$ cat src/rtl/vga_scan_out.sv
// VGA raster scan-out: clock divider, h/v counters driving pixel coordinates,
// and a one-pixel-delayed stage producing RGB332 DAC drive, syncs and a frame strobe.
module vga_scan_out #(
  parameter int H_ACTIVE = 640,
  parameter int H_FP     = 16,
  parameter int H_SYNC   = 96,
  parameter int H_BP     = 48,
  parameter int V_ACTIVE = 480,
  parameter int V_FP     = 10,
  parameter int V_SYNC   = 2,
  parameter int V_BP     = 33,
  parameter int CLK_DIV  = 2
) (
  input  logic       CLK_IN,
  input  logic       RST_IN,
  input  logic [7:0] memRGB,
  output logic [9:0] x,
  output logic [9:0] y,
  output logic       FRAME_CLOCK,
  output logic       HSYNC,
  output logic       VSYNC,
  output logic [2:0] RED,
  output logic [2:0] GREEN,
  output logic [1:0] BLUE
);

  localparam int HT    = H_ACTIVE + H_FP + H_SYNC + H_BP;
  localparam int VT    = V_ACTIVE + V_FP + V_SYNC + V_BP;
  localparam int DIV_W = (CLK_DIV > 1) ? $clog2(CLK_DIV) : 1;

  localparam logic [DIV_W-1:0] DIV_LAST = DIV_W'(CLK_DIV - 1);
  localparam logic [9:0] H_LAST   = 10'(HT - 1);
  localparam logic [9:0] V_LAST   = 10'(VT - 1);
  localparam logic [9:0] H_VIS    = 10'(H_ACTIVE);
  localparam logic [9:0] V_VIS    = 10'(V_ACTIVE);
  localparam logic [9:0] HS_FIRST = 10'(H_ACTIVE + H_FP);
  localparam logic [9:0] HS_LAST  = 10'(H_ACTIVE + H_FP + H_SYNC - 1);
  localparam logic [9:0] VS_FIRST = 10'(V_ACTIVE + V_FP);
  localparam logic [9:0] VS_LAST  = 10'(V_ACTIVE + V_FP + V_SYNC - 1);

  logic [DIV_W-1:0] div_q, div_d;
  logic             pix_en;
  logic [9:0]       hcount_q, hcount_d;
  logic [9:0]       vcount_q, vcount_d;
  logic [7:0]       rgb_q, rgb_d;
  logic             hsync_q, hsync_d;
  logic             vsync_q, vsync_d;
  logic             frame_q, frame_d;
  logic             visible;

  // With CLK_DIV=1 the divider is a constant zero, so pix_en is held high.
  assign pix_en  = (div_q == DIV_LAST);
  assign visible = (hcount_q < H_VIS) && (vcount_q < V_VIS);

  always_comb begin
    // NOTE: every signal gets its hold value first so no path can infer a latch.
    div_d    = div_q;
    hcount_d = hcount_q;
    vcount_d = vcount_q;
    rgb_d    = rgb_q;
    hsync_d  = hsync_q;
    vsync_d  = vsync_q;
    frame_d  = frame_q;

    if (pix_en) begin
      div_d = '0;
      if (hcount_q == H_LAST) begin
        hcount_d = '0;
        vcount_d = (vcount_q == V_LAST) ? 10'd0 : vcount_q + 10'd1;
      end else begin
        hcount_d = hcount_q + 10'd1;
      end

      // Stage 2 works on the coordinates currently presented, so it lags x,y by one pixel.
      rgb_d   = visible ? memRGB : 8'h00;
      hsync_d = !((hcount_q >= HS_FIRST) && (hcount_q <= HS_LAST));
      vsync_d = !((vcount_q >= VS_FIRST) && (vcount_q <= VS_LAST));
      frame_d = (hcount_q == 10'd0) && (vcount_q == V_VIS);
    end else begin
      div_d = div_q + 1'b1;
    end
  end

  always_ff @(posedge CLK_IN or posedge RST_IN) begin
    if (RST_IN) begin
      div_q    <= '0;
      hcount_q <= '0;
      vcount_q <= '0;
      rgb_q    <= '0;
      hsync_q  <= 1'b1;
      vsync_q  <= 1'b1;
      frame_q  <= 1'b0;
    end else begin
      // NOTE: non-blocking so every register samples the pre-edge values of the others.
      div_q    <= div_d;
      hcount_q <= hcount_d;
      vcount_q <= vcount_d;
      rgb_q    <= rgb_d;
      hsync_q  <= hsync_d;
      vsync_q  <= vsync_d;
      frame_q  <= frame_d;
    end
  end

  assign x           = hcount_q;
  assign y           = vcount_q;
  assign RED         = rgb_q[7:5];
  assign GREEN       = rgb_q[4:2];
  assign BLUE        = rgb_q[1:0];
  assign HSYNC       = hsync_q;
  assign VSYNC       = vsync_q;
  assign FRAME_CLOCK = frame_q;

endmodule
$ cat config.mk
export PLATFORM = asap7
export DESIGN_NAME = vga_scan_out
export DESIGN_NICKNAME = d
export VERILOG_FILES = /design/src/rtl/vga_scan_out.sv
export SDC_FILE = /design/constraint.sdc
export NUM_CORES = 1
export LEC_CHECK = 0
export BUFFER_PORTS_ARGS = -buffer_cell BUFx2_ASAP7_75t_R
export CAP_MARGIN = 25
export CORE_AREA = 2 2 10.3 10.5
export CORNER = BC
export DETAILED_ROUTE_END_ITERATION = 10
export DIE_AREA = 0 0 12.3 12.5
export PLACE_DENSITY_LB_ADDON = 0.2
export SYNTH_ARGS = -nofsm -noshare
export SYNTH_HDL_FRONTEND = slang
export SYNTH_SLANG_ARGS = --single-unit
$ cat constraint.sdc
# times in ps, capacitances in fF
create_clock -name CLK_IN -period 290 [get_ports CLK_IN]
set_clock_uncertainty 5 [all_clocks]
set_input_delay 87 -clock CLK_IN [delete_from_list [all_inputs] [get_ports CLK_IN]]
set_output_delay 87 -clock CLK_IN [all_outputs]
set_load 2 [all_outputs]
==> results of run 1 <==
-- worst register-to-register path: cells and delay by family, from the launching register on --
family	cells	stage delay [ps]
xor+xnor	1	10
flops	1	59
simple gates	3	130
-- cells by family (layout without fill, tap and decap cells) --
kind of cell    count (synthesis)  count (layout)  synth area share [%]
xor+xnor                       12              12                 8.303
other cells                     1              32                0.1832
compound gates                 24              24                 12.15
simple gates                   47              47                 19.72
flops                          32              32                 50.79
buf+inv                        43              86                 8.852
-- flip-flops by register name (all words and copies together), names as in the netlist --
register	cells
HSYNC	1
VSYNC	1
FRAME_CLOCK	1
x	10
div_q	1
rgb_q	8
y	10
-- final cells by class --
class | count | area, um2
multi-input cells | 83 | 9.594
flip-flops and latches | 32 | 12.13
clock buffers | 7 | 0.7144
repair buffers | 42 | 3.091
clock inverters | 1 | 0.07290
fillers | 366 | 36.14
tie cells | 32 | 1.400
inverters | 36 | 1.589
well taps | 60 | 1.750
-- Yosys cell counts --
| cell | count | share of area (%) |
|---|---|---|
| AND4x1 | 3 | 1.3 |
| AND3x1 | 4 | 1.5 |
| AO21x1 | 1 | 0.37 |
| XNOR2x2 | 7 | 4.7 |
| OA211x2 | 5 | 2.4 |
| INVx2 | 1 | 0.24 |
| AO22x1 | 8 | 4.4 |
| NOR2x1 | 5 | 1.8 |
| OR4x2 | 1 | 0.49 |
| XOR2x2 | 1 | 0.67 |
| AO32x1 | 1 | 0.49 |
| NOR3x1 | 1 | 0.67 |
| XNOR2x1 | 4 | 2.9 |
| OR2x2 | 3 | 1.1 |
| INVx1 | 35 | 6.4 |
| AOI21x1 | 3 | 1.5 |
| AND5x1 | 6 | 2.9 |
| NAND2x1 | 1 | 0.37 |
| OR4x1 | 5 | 2.1 |
| AND2x2 | 2 | 0.73 |
| OAI21x1 | 4 | 2.0 |
| BUFx3 | 1 | 0.37 |
| TIEHIx1 | 1 | 0.18 |
| BUFx2 | 6 | 1.8 |
| AOI22x1 | 1 | 0.61 |
| DFFASRHQNx1 | 32 | 51 |
| OA21x2 | 1 | 0.43 |
| OR3x1 | 9 | 3.3 |
| OR5x1 | 7 | 3.4 |
-- stage by stage --
step | hold slack, ps | instances | setup slack, ps
2_1_floorplan | 32.28 | 190 | 87.41
3_3_place_gp | 33.60 | 285 | 79.36
3_5_place_dp | 34.01 | 285 | 77.54
4_1_cts | 34.02 | 293 | 54.99
5_1_grt | 35.29 | 293 | 48.83
6_report | 33.70 | 293 | 55.98
-- how the worst max path moves through the flow --
| stage | start | end | slack (ps) | cells after the start |
|---|---|---|---|---|
| final | y[4]$_DFFE_PP0P_ | y[4] | 56 | 2 |
| after detailed placement | x[0]$_DFFE_PP0P_ | y[8]$_DFFE_PP0P_ | 78 | 4 |
| after floorplan | div_q$_DFF_PP0_ | y[6]$_DFFE_PP0P_ | 87 | 5 |
| after CTS | y[4]$_DFFE_PP0P_ | y[4] | 55 | 2 |
| after global placement | x[0]$_DFFE_PP0P_ | y[8]$_DFFE_PP0P_ | 79 | 4 |
| after global routing | y[4]$_DFFE_PP0P_ | y[4] | 49 | 2 |
-- power groups by stage --
stage | sequential, mW | clock (mW) | combinational [mW]
floorplan | 0.114 | 0 | 0.0106
global placement | 0.114 | 0 | 0.0171
detailed placement | 0.114 | 0 | 0.0171
CTS | 0.111 | 0.116 | 0.0172
global route | 0.111 | 0.122 | 0.0185
finish | 0.110 | 0.115 | 0.0170
-- metal layers --
| layer | up-vias | GRT usage, % | wire length, um |
|---|---|---|---|
| M7 | - | 0 | 0 |
| M6 | 0 | 0 | 0 |
| M5 | 0 | 1.139 | 18 |
| M4 | 20 | 2.082 | 46 |
| M3 | 73 | 7.990 | 234 |
| M2 | 984 | 9.775 | 229 |
| M1 | 649 | - | - |
==> reports/metrics.csv, run 1 <==
stage,metric,value,unit
power,total_power,0.2424,mW
sta,setup_tns,0,ps
min_path,hold_end,VSYNC$_DFFE_PP1P_,
sta,hold_viol_final,0,
critical_path,crit_chain,"INVx1, BUFx2",
critical_path,worstPathArrival,142,ps
sta,worst_pin_slew,99.70,ps
place,hpwl,403.3,um
critical_path,endpoint_kind,output pin,
sta,setup_viol,0,
layout,final_util,45.64,%
routing,wl_per_cell,1.802,um
floorplan,die_h,12.50,um
critical_path,slowest_stage,DFFASRHQNx1,
power,power_frac_clock,47.4,%
critical_path,r2r-start,x[0]$_DFFE_PP0P_,
critical_path,crit_type,reg2out,
grt,grt_pass1_vias,1597,
clocking,cts_setup_buffers,0,
place,io_buffers,40,
layout,drive_above_1_share,30.47,%
critical_path,worstPathMaxFanout,10,
clocking,clk_latency,38,ps
logic_synthesis,ys_seq_elements,32,
grt,grt-ovfl-total,0,
layout,antenna_cells,0,
sta,relSlewSlack,68.84,%
sta,max_clock_freq,4273,MHz
place,gp_congestion,0.5044,
logic_synthesis,synthCells,159,
critical_path,crit_family,flip-flops,
floorplan,die_w,12.30,um
layout,layout_commonest_cell,BUFx2,
min_path,hold_depth,1,
logic_synthesis,ys_seq_area_share,50.79,%
sta,rsz0062_at_grt,no,
critical_path,worstPathRequired,198,ps
clocking,htreeDepth,2,
min_path,hold_class,reg2reg,
layout,nets,242,
routing,first_iter_violations,28,
clocking,clk_pin_slew,23,ps
power,irDropWorstVdd,2.760,mV
run,drv_cap,0,
clocking,clk_path_buf_depth,2,
clocking,cts_resized,0,
sta,period_needed,234.0,ps
power,swShare,29.15,%
logic_synthesis,syn_avg_cell_area,0.1502,um2
min_path,hp-start,VSYNC$_DFFE_PP1P_,
outcome,status,completed,
clocking,cts-root-buf,BUFx2,
critical_path,cp_slowest_stage_delay,66,ps
logic_synthesis,synth_warnings,1,
clocking,cts_buffers,5,
power,p_int,0.1717,mW
routing,wl,528,um
grt,grt_pass1_wl,833,um
power,p_leak,14.08,nW
grt,grt_max_degree,18,
sta,slew_violations,0,
critical_path,path_buf_inv,2,
power,power.density,7988,mW/mm2
critical_path,r2r_slack,72,ps
floorplan,initial_core_util,35.92,%
layout,final_cell_area,30.34,um2
power,comb_power_share,7.0,%
routing,vias,1726,
grt,grt.total_usage,4.296,%
floorplan,top_level_ports,41,
critical_path,rr_endpoint,y[6]$_DFFE_PP0P_,
sta,finalCritPeriodShare,80.70,%
floorplan,rows,30,
logic_synthesis,syn_area,23.88,um2
routing,drc,0,
critical_path,r2r_cells,4,
clocking,cts_tree,done,
layout,final_cell_mix,"BUFx2 (45), INVx1 (35), DFFASRHQNx1 (32), TIEHIx1 (32), OR3x1 (9)",
critical_path,startpoint_type,register,
routing,drt-pass1-iter-count,2,
power,seqPwrFrac,45.6,%
floorplan,core_area,66.48,um2
layout,syn2layout_area_growth,27.05,%
routing,antenna_left,0,
clocking,cts_hold_buf,0,
floorplan,die_area,153.8,um2
power,switchingPower,0.07064,mW
logic_synthesis,synth_cell_types,29,
routing,viasPerCell,5.891,
place,placed_area,29.55,um2
clocking,clock_sink_count,32,
No activity file was read; power rests on OpenSTA's default activity.
==> run 2: changes to the inputs <==
Settings changed: ABC_AREA from default to 1, CORE_AREA 2 2 10.3 10.5 to 2 2 11.2 11.4, DIE_AREA 0 0 12.3 12.5 to 0 0 13.2 13.4.
Clock period 290 ps to 200 ps, I/O delays scaled along.
==> reports/metrics.csv, run 2 <==
stage,metric,value,unit
logic_synthesis,synth_most_common_cell,DFFASRHQNx1,
floorplan,die_w,13.20,um
critical_path,worstPathArrival,130,ps
power,p_leak,22.14,nW
clocking,clk_pin_slew,24,ps
clocking,clk_path_buf_depth,2,
critical_path,endpoint_kind,output pin,
place,hpwl,485.3,um
run,drv_cap,0,
critical_path,crit_type,reg2out,
clocking,clk_latency,39,ps
sta,rsz0062_at_grt,no,
logic_synthesis,synth_cell_types,31,
clocking,cts_tree,done,
routing,drt-pass1-iter-count,3,
place,gp_congestion,0.5267,
logic_synthesis,synth_warnings,1,
grt,grt_pass1_vias,1833,
clocking,cts-root-buf,BUFx2,
logic_synthesis,ys_seq_area_share,41.35,%
sta,period_needed,195.1,ps
power,power.density,9240,mW/mm2
layout,final_cell_mix,"BUFx2 (44), DFFASRHQNx1 (32), TIEHIx1 (32), INVx1 (29), BUFx3 (26)",
routing,drc,0,
floorplan,die_area,176.9,um2
sta,worst_pin_slew,57.53,ps
routing,wl,620,um
outcome,status,completed,
logic_synthesis,ys_top_cells_by_count,"DFFASRHQNx1 (32), INVx1 (31), NOR2x1 (25)",
sta,slew_violations,0,
logic_synthesis,ys_seq_elements,32,
grt,grt_pass1_wl,975,um
logic_synthesis,synthTopCellsByArea,"DFFASRHQNx1 (41%), NOR2x1 (7.5%), NAND2x1 (5.1%)",
layout,final_util,45.18,%
logic_synthesis,yosysTopAreaCell,DFFASRHQNx1,
floorplan,die_h,13.40,um
place,io_buffers,40,
clocking,clock_sink_count,32,
logic_synthesis,synthCells,207,
sta,hold_viol_final,0,
clocking,htreeDepth,2,
routing,antenna_left,0,
routing,vias,2056,
sta,setup_tns,0,ps
min_path,hold_class,in2async,
routing,first_iter_violations,18,
logic_synthesis,syn_area,29.34,um2
layout,drive_above_1_share,39.14,%
layout,syn2layout_area_growth,29.03,%
grt,grt-ovfl-total,0,
power,irDropWorstVdd,2.453,mV
sta,setup_viol,0,
logic_synthesis,syn_avg_cell_area,0.1417,um2
sta,finalCritPeriodShare,97.57,%
critical_path,worstPathRequired,135,ps
sta,max_clock_freq,5124,MHz
floorplan,initial_core_util,35.02,%
routing,wl_per_cell,1.667,um
sta,relSlewSlack,82.02,%
critical_path,startpoint_type,register,
floorplan,core_area,83.78,um2
logic_synthesis,synth_ff_type,DFFASRHQNx1,
floorplan,top_level_ports,41,
layout,nets,314,
routing,viasPerCell,5.527,
layout,antenna_cells,0,
layout,layout_commonest_cell,BUFx2,
grt,grt_max_degree,25,
logic_synthesis,async_reset_ff_share,100.0,%
clocking,cts_buffers,5,
critical_path,worstPathMaxFanout,5,
grt,grt.total_usage,4.285,%
floorplan,rows,34,
logic_synthesis,yosysTopAreaCellShare,41.35,%
layout,fillers,476,
run 2: per-layer routing:
metal | part of all wire (%) | wire length, um | global-route usage [%] | vias to the layer above
M5 | 2.9 | 18 | 1.261 | 0
M7 | 0 | 0 | 0 | -
M3 | 45 | 276 | 7.654 | 103
M6 | 0 | 0 | 0 | 0
M4 | 9.5 | 59 | 2.095 | 20
M2 | 43 | 266 | 9.990 | 1127
M1 | - | - | - | 806
run 2: through the flow:
| step | worst slack [ps] | hold slack, ps | instance area [um2] | total power, mW | instances |
|---|---|---|---|---|---|
| 2_1_floorplan | 26.34 | 26.79 | 30.69 | 0.1847 | 238 |
| 3_3_place_gp | 22.01 | 33.60 | 35.69 | 0.1949 | 349 |
| 3_5_place_dp | 18.84 | 34.47 | 35.69 | 0.1949 | 349 |
| 4_1_cts | 0.01453 | 25.46 | 36.87 | 0.3529 | 361 |
| 5_1_grt | 0.3004 | 25.56 | 37.85 | 0.3636 | 372 |
| 6_report | 4.857 | 25.93 | 37.85 | 0.3497 | 372 |
run 2: critical path, stage by stage (launching register included):
cell,delay (ps)
DFFASRHQNx1,48
BUFx3,18
INVx2,9
BUFx3,15
run 2: kinds of logic (layout without fill, tap and decap cells):
family | count (synthesis) | in the layout | synth area share [%]
other | 1 | 32 | 0.1491
buffers and inverters | 43 | 109 | 8.499
flip-flops | 32 | 32 | 41.35
AND/OR/NAND/NOR | 92 | 92 | 33.50
XOR/XNOR | 9 | 9 | 5.070
AO/OA/AOI/OAI | 30 | 30 | 11.43
run 2: final timing paths:
| kind | cells past startpoint | slack, ps | end | start |
|---|---|---|---|---|
| min in group CLK_IN | 1 | 34 | VSYNC$_DFFE_PP1P_ | VSYNC$_DFFE_PP1P_ |
| hold / removal | 2 | 26 | rgb_q[0]$_DFFE_PP0P_ | RST_IN |
| setup reg to reg | 7 | 18 | y[7]$_DFFE_PP0P_ | x[9]$_DFFE_PP0P_ |
| hold reg to reg | 1 | 34 | VSYNC$_DFFE_PP1P_ | VSYNC$_DFFE_PP1P_ |
| setup / recovery | 3 | 5 | x[8] | x[8]$_DFFE_PP0P_ |
| max in group asynchronous | 3 | 99 | HSYNC$_DFFE_PP1P_ | RST_IN |
run 2: repair_timing:
action	CTS	global route
resized for setup	2	1
setup buffers	5	11
hold buffers	0	0
setup endpoints to repair	6	10
run 2: area by class of cell:
cell class | instances | area [um2] | share of cell area, %
Tie cell | 32 | 1.400 | 3.698
Timing Repair Buffer | 66 | 5.263 | 13.91
Sequential cell | 32 | 12.13 | 32.05
Inverter | 36 | 1.691 | 4.468
Clock buffer | 7 | 0.7144 | 1.888
Multi-Input combinational cell | 131 | 14.67 | 38.75
Tap cell | 68 | 1.983 | 5.239
run 2: power by group:
part	leakage (nW)	internal, mW	switching, mW	total, mW
Sequential	3.51	0.159	0.000861	0.160
Combinational	18.1	0.0121	0.0173	0.0295
Clock	0.522	0.0784	0.0815	0.160
==> run 3: changes to the inputs <==
Settings changed: PLACE_DENSITY_LB_ADDON 0.2 to default.
==> reports/metrics.csv, run 3 (synthesis gave the netlist of run 2 again) <==
stage,metric,value,unit
layout,drive_above_1_share,40.20,%
critical_path,worstPathMaxFanout,4,
routing,viasPerCell,5.414,
sta,worst_pin_slew,51.03,ps
sta,max_clock_freq,5145,MHz
grt,grt_pass1_wl,980,um
routing,vias,2025,
clocking,clk_path_buf_depth,2,
power,comb_power_share,7.5,%
routing,antenna_left,0,
clocking,clock_sink_count,32,
sta,hold_viol_final,0,
sta,rsz0062_at_grt,no,
floorplan,die_area,176.9,um2
routing,first_iter_violations,51,
critical_path,worstPathRequired,135,ps
clocking,cts_buffers,5,
grt,grt_max_degree,17,
floorplan,die_w,13.20,um
floorplan,rows,34,
sta,setup_ws,5.646,ps
grt,grt.total_usage,4.281,%
power,p_int,0.2951,mW
place,hpwl,486.7,um
run,drv_cap,0,
place,io_buffers,40,
floorplan,die_h,13.40,um
layout,final_cell_mix,"BUFx2 (45), DFFASRHQNx1 (32), TIEHIx1 (32), INVx1 (27), BUFx3 (26)",
power,seqPwrFrac,40.3,%
floorplan,core_area,83.78,um2
critical_path,crit_type,reg2out,
clocking,htreeDepth,2,
place,place_ws,17.14,ps
sta,relSlewSlack,84.05,%
grt,grt_pass1_vias,1939,
floorplan,initial_core_util,35.02,%
routing,drc,0,
routing,drt-pass1-iter-count,2,
sta,finalCritPeriodShare,97.18,%
floorplan,top_level_ports,41,
place,gp_congestion,0.5249,
sta,setup_viol,0,
power,power_frac_clock,52.1,%
power,swShare,25.70,%
critical_path,worstPathArrival,129,ps
clocking,clk_latency,37,ps
clocking,cts_tree,done,
min_path,hold_class,in2async,
layout,syn2layout_area_growth,30.37,%
layout,antenna_cells,0,
power,switchingPower,0.1021,mW
sta,period_needed,194.4,ps
power,p_leak,22.51,nW
routing,wl,602,um
sta,slew_violations,0,
layout,layout_commonest_cell,BUFx2,
critical_path,endpoint_kind,output pin,
power,irDropWorstVdd,3.577,mV
outcome,status,completed,
critical_path,startpoint_type,register,
power,power.density,10390,mW/mm2
routing,wl_per_cell,1.610,um
clocking,clk_pin_slew,24,ps
clocking,cts-root-buf,BUFx2,
sta,hold_slack,21.44,ps
grt,grt-ovfl-total,0,
layout,nets,315,
sta,setup_tns,0,ps
## run 3: cell count changes in the layout (fill, tap and decap cells not counted)
| cell | previous run | this run |
|---|---|---|
| BUFx2 | 44 | 45 |
| BUFx8 | 2 | 1 |
| INVx1 | 29 | 27 |
| BUFx12 | 0 | 2 |
| INVx2 | 6 | 8 |
## run 3: area by class of cell
type / instances / area [um2]
Inverter: 36 / 1.720
Tie cell: 32 / 1.400
Tap cell: 68 / 1.983
Multi-Input combinational cell: 131 / 14.67
Sequential cell: 32 / 12.13
Timing Repair Buffer: 67 / 5.336
Fill cell: 483 / 45.53
Clock buffer: 8 / 1.006
## run 3: path summary, 6_finish.rpt
path / startpoint / to / slack, ps / depth (start not counted)
setup / recovery: y[2]$_DFFE_PP0P_ / y[2] / 6 / 3
hold / removal: RST_IN / rgb_q[5]$_DFFE_PP0P_ / 21 / 2
setup reg to reg: x[0]$_DFFE_PP0P_ / y[7]$_DFFE_PP0P_ / 15 / 6
hold reg to reg: FRAME_CLOCK$_DFFE_PP0P_ / FRAME_CLOCK$_DFFE_PP0P_ / 34 / 1
max in group asynchronous: RST_IN / HSYNC$_DFFE_PP1P_ / 118 / 3
min in group CLK_IN: FRAME_CLOCK$_DFFE_PP0P_ / FRAME_CLOCK$_DFFE_PP0P_ / 34 / 1
## run 3: what timing repair did
action                                  CTS  global route
endpoints found under the setup margin    7            10
hold buffers                              0             0
resized for setup                         1             3
setup buffers                             7            10
## run 3: power by group through the flow
stage          clock network (mW)  registers [mW]  logic, mW
3_5_place_dp                    0           0.165     0.0300
3_3_place_gp                    0           0.165     0.0301
5_1_grt                     0.217           0.160     0.0320
2_1_floorplan                   0           0.165     0.0193
6_report                    0.207           0.160     0.0299
4_1_cts                     0.210           0.160     0.0302
## run 3: worst max-delay path, cell delays in order, from the launching register on
cell and delay, ps:
DFFASRHQNx1 47, BUFx3 19, INVx2 9, BUFx2 16
## run 3: metrics by stage
| step | instances | util (%) | power [mW] | instance area, um2 |
|---|---|---|---|---|
| after floorplan | 238 | - | 0.1847 | 30.69 |
| after global placement | 349 | 42.60 | 0.1954 | 35.69 |
| after detailed placement | 349 | 42.60 | 0.1954 | 35.69 |
| after CTS | 364 | 44.55 | 0.4002 | 37.32 |
| after global routing | 374 | 45.65 | 0.4096 | 38.24 |
| final | 374 | 45.65 | 0.3972 | 38.24 |
## run 3: metal layers
layer | routed length, um | vias up | global-route usage [%]
M1 | - | 812 | -
M2 | 256 | 1116 | 9.626
M3 | 281 | 72 | 8.046
M4 | 40 | 25 | 1.809
M5 | 24 | 0 | 1.422
M6 | 0 | 0 | 0
M7 | 0 | - | 0
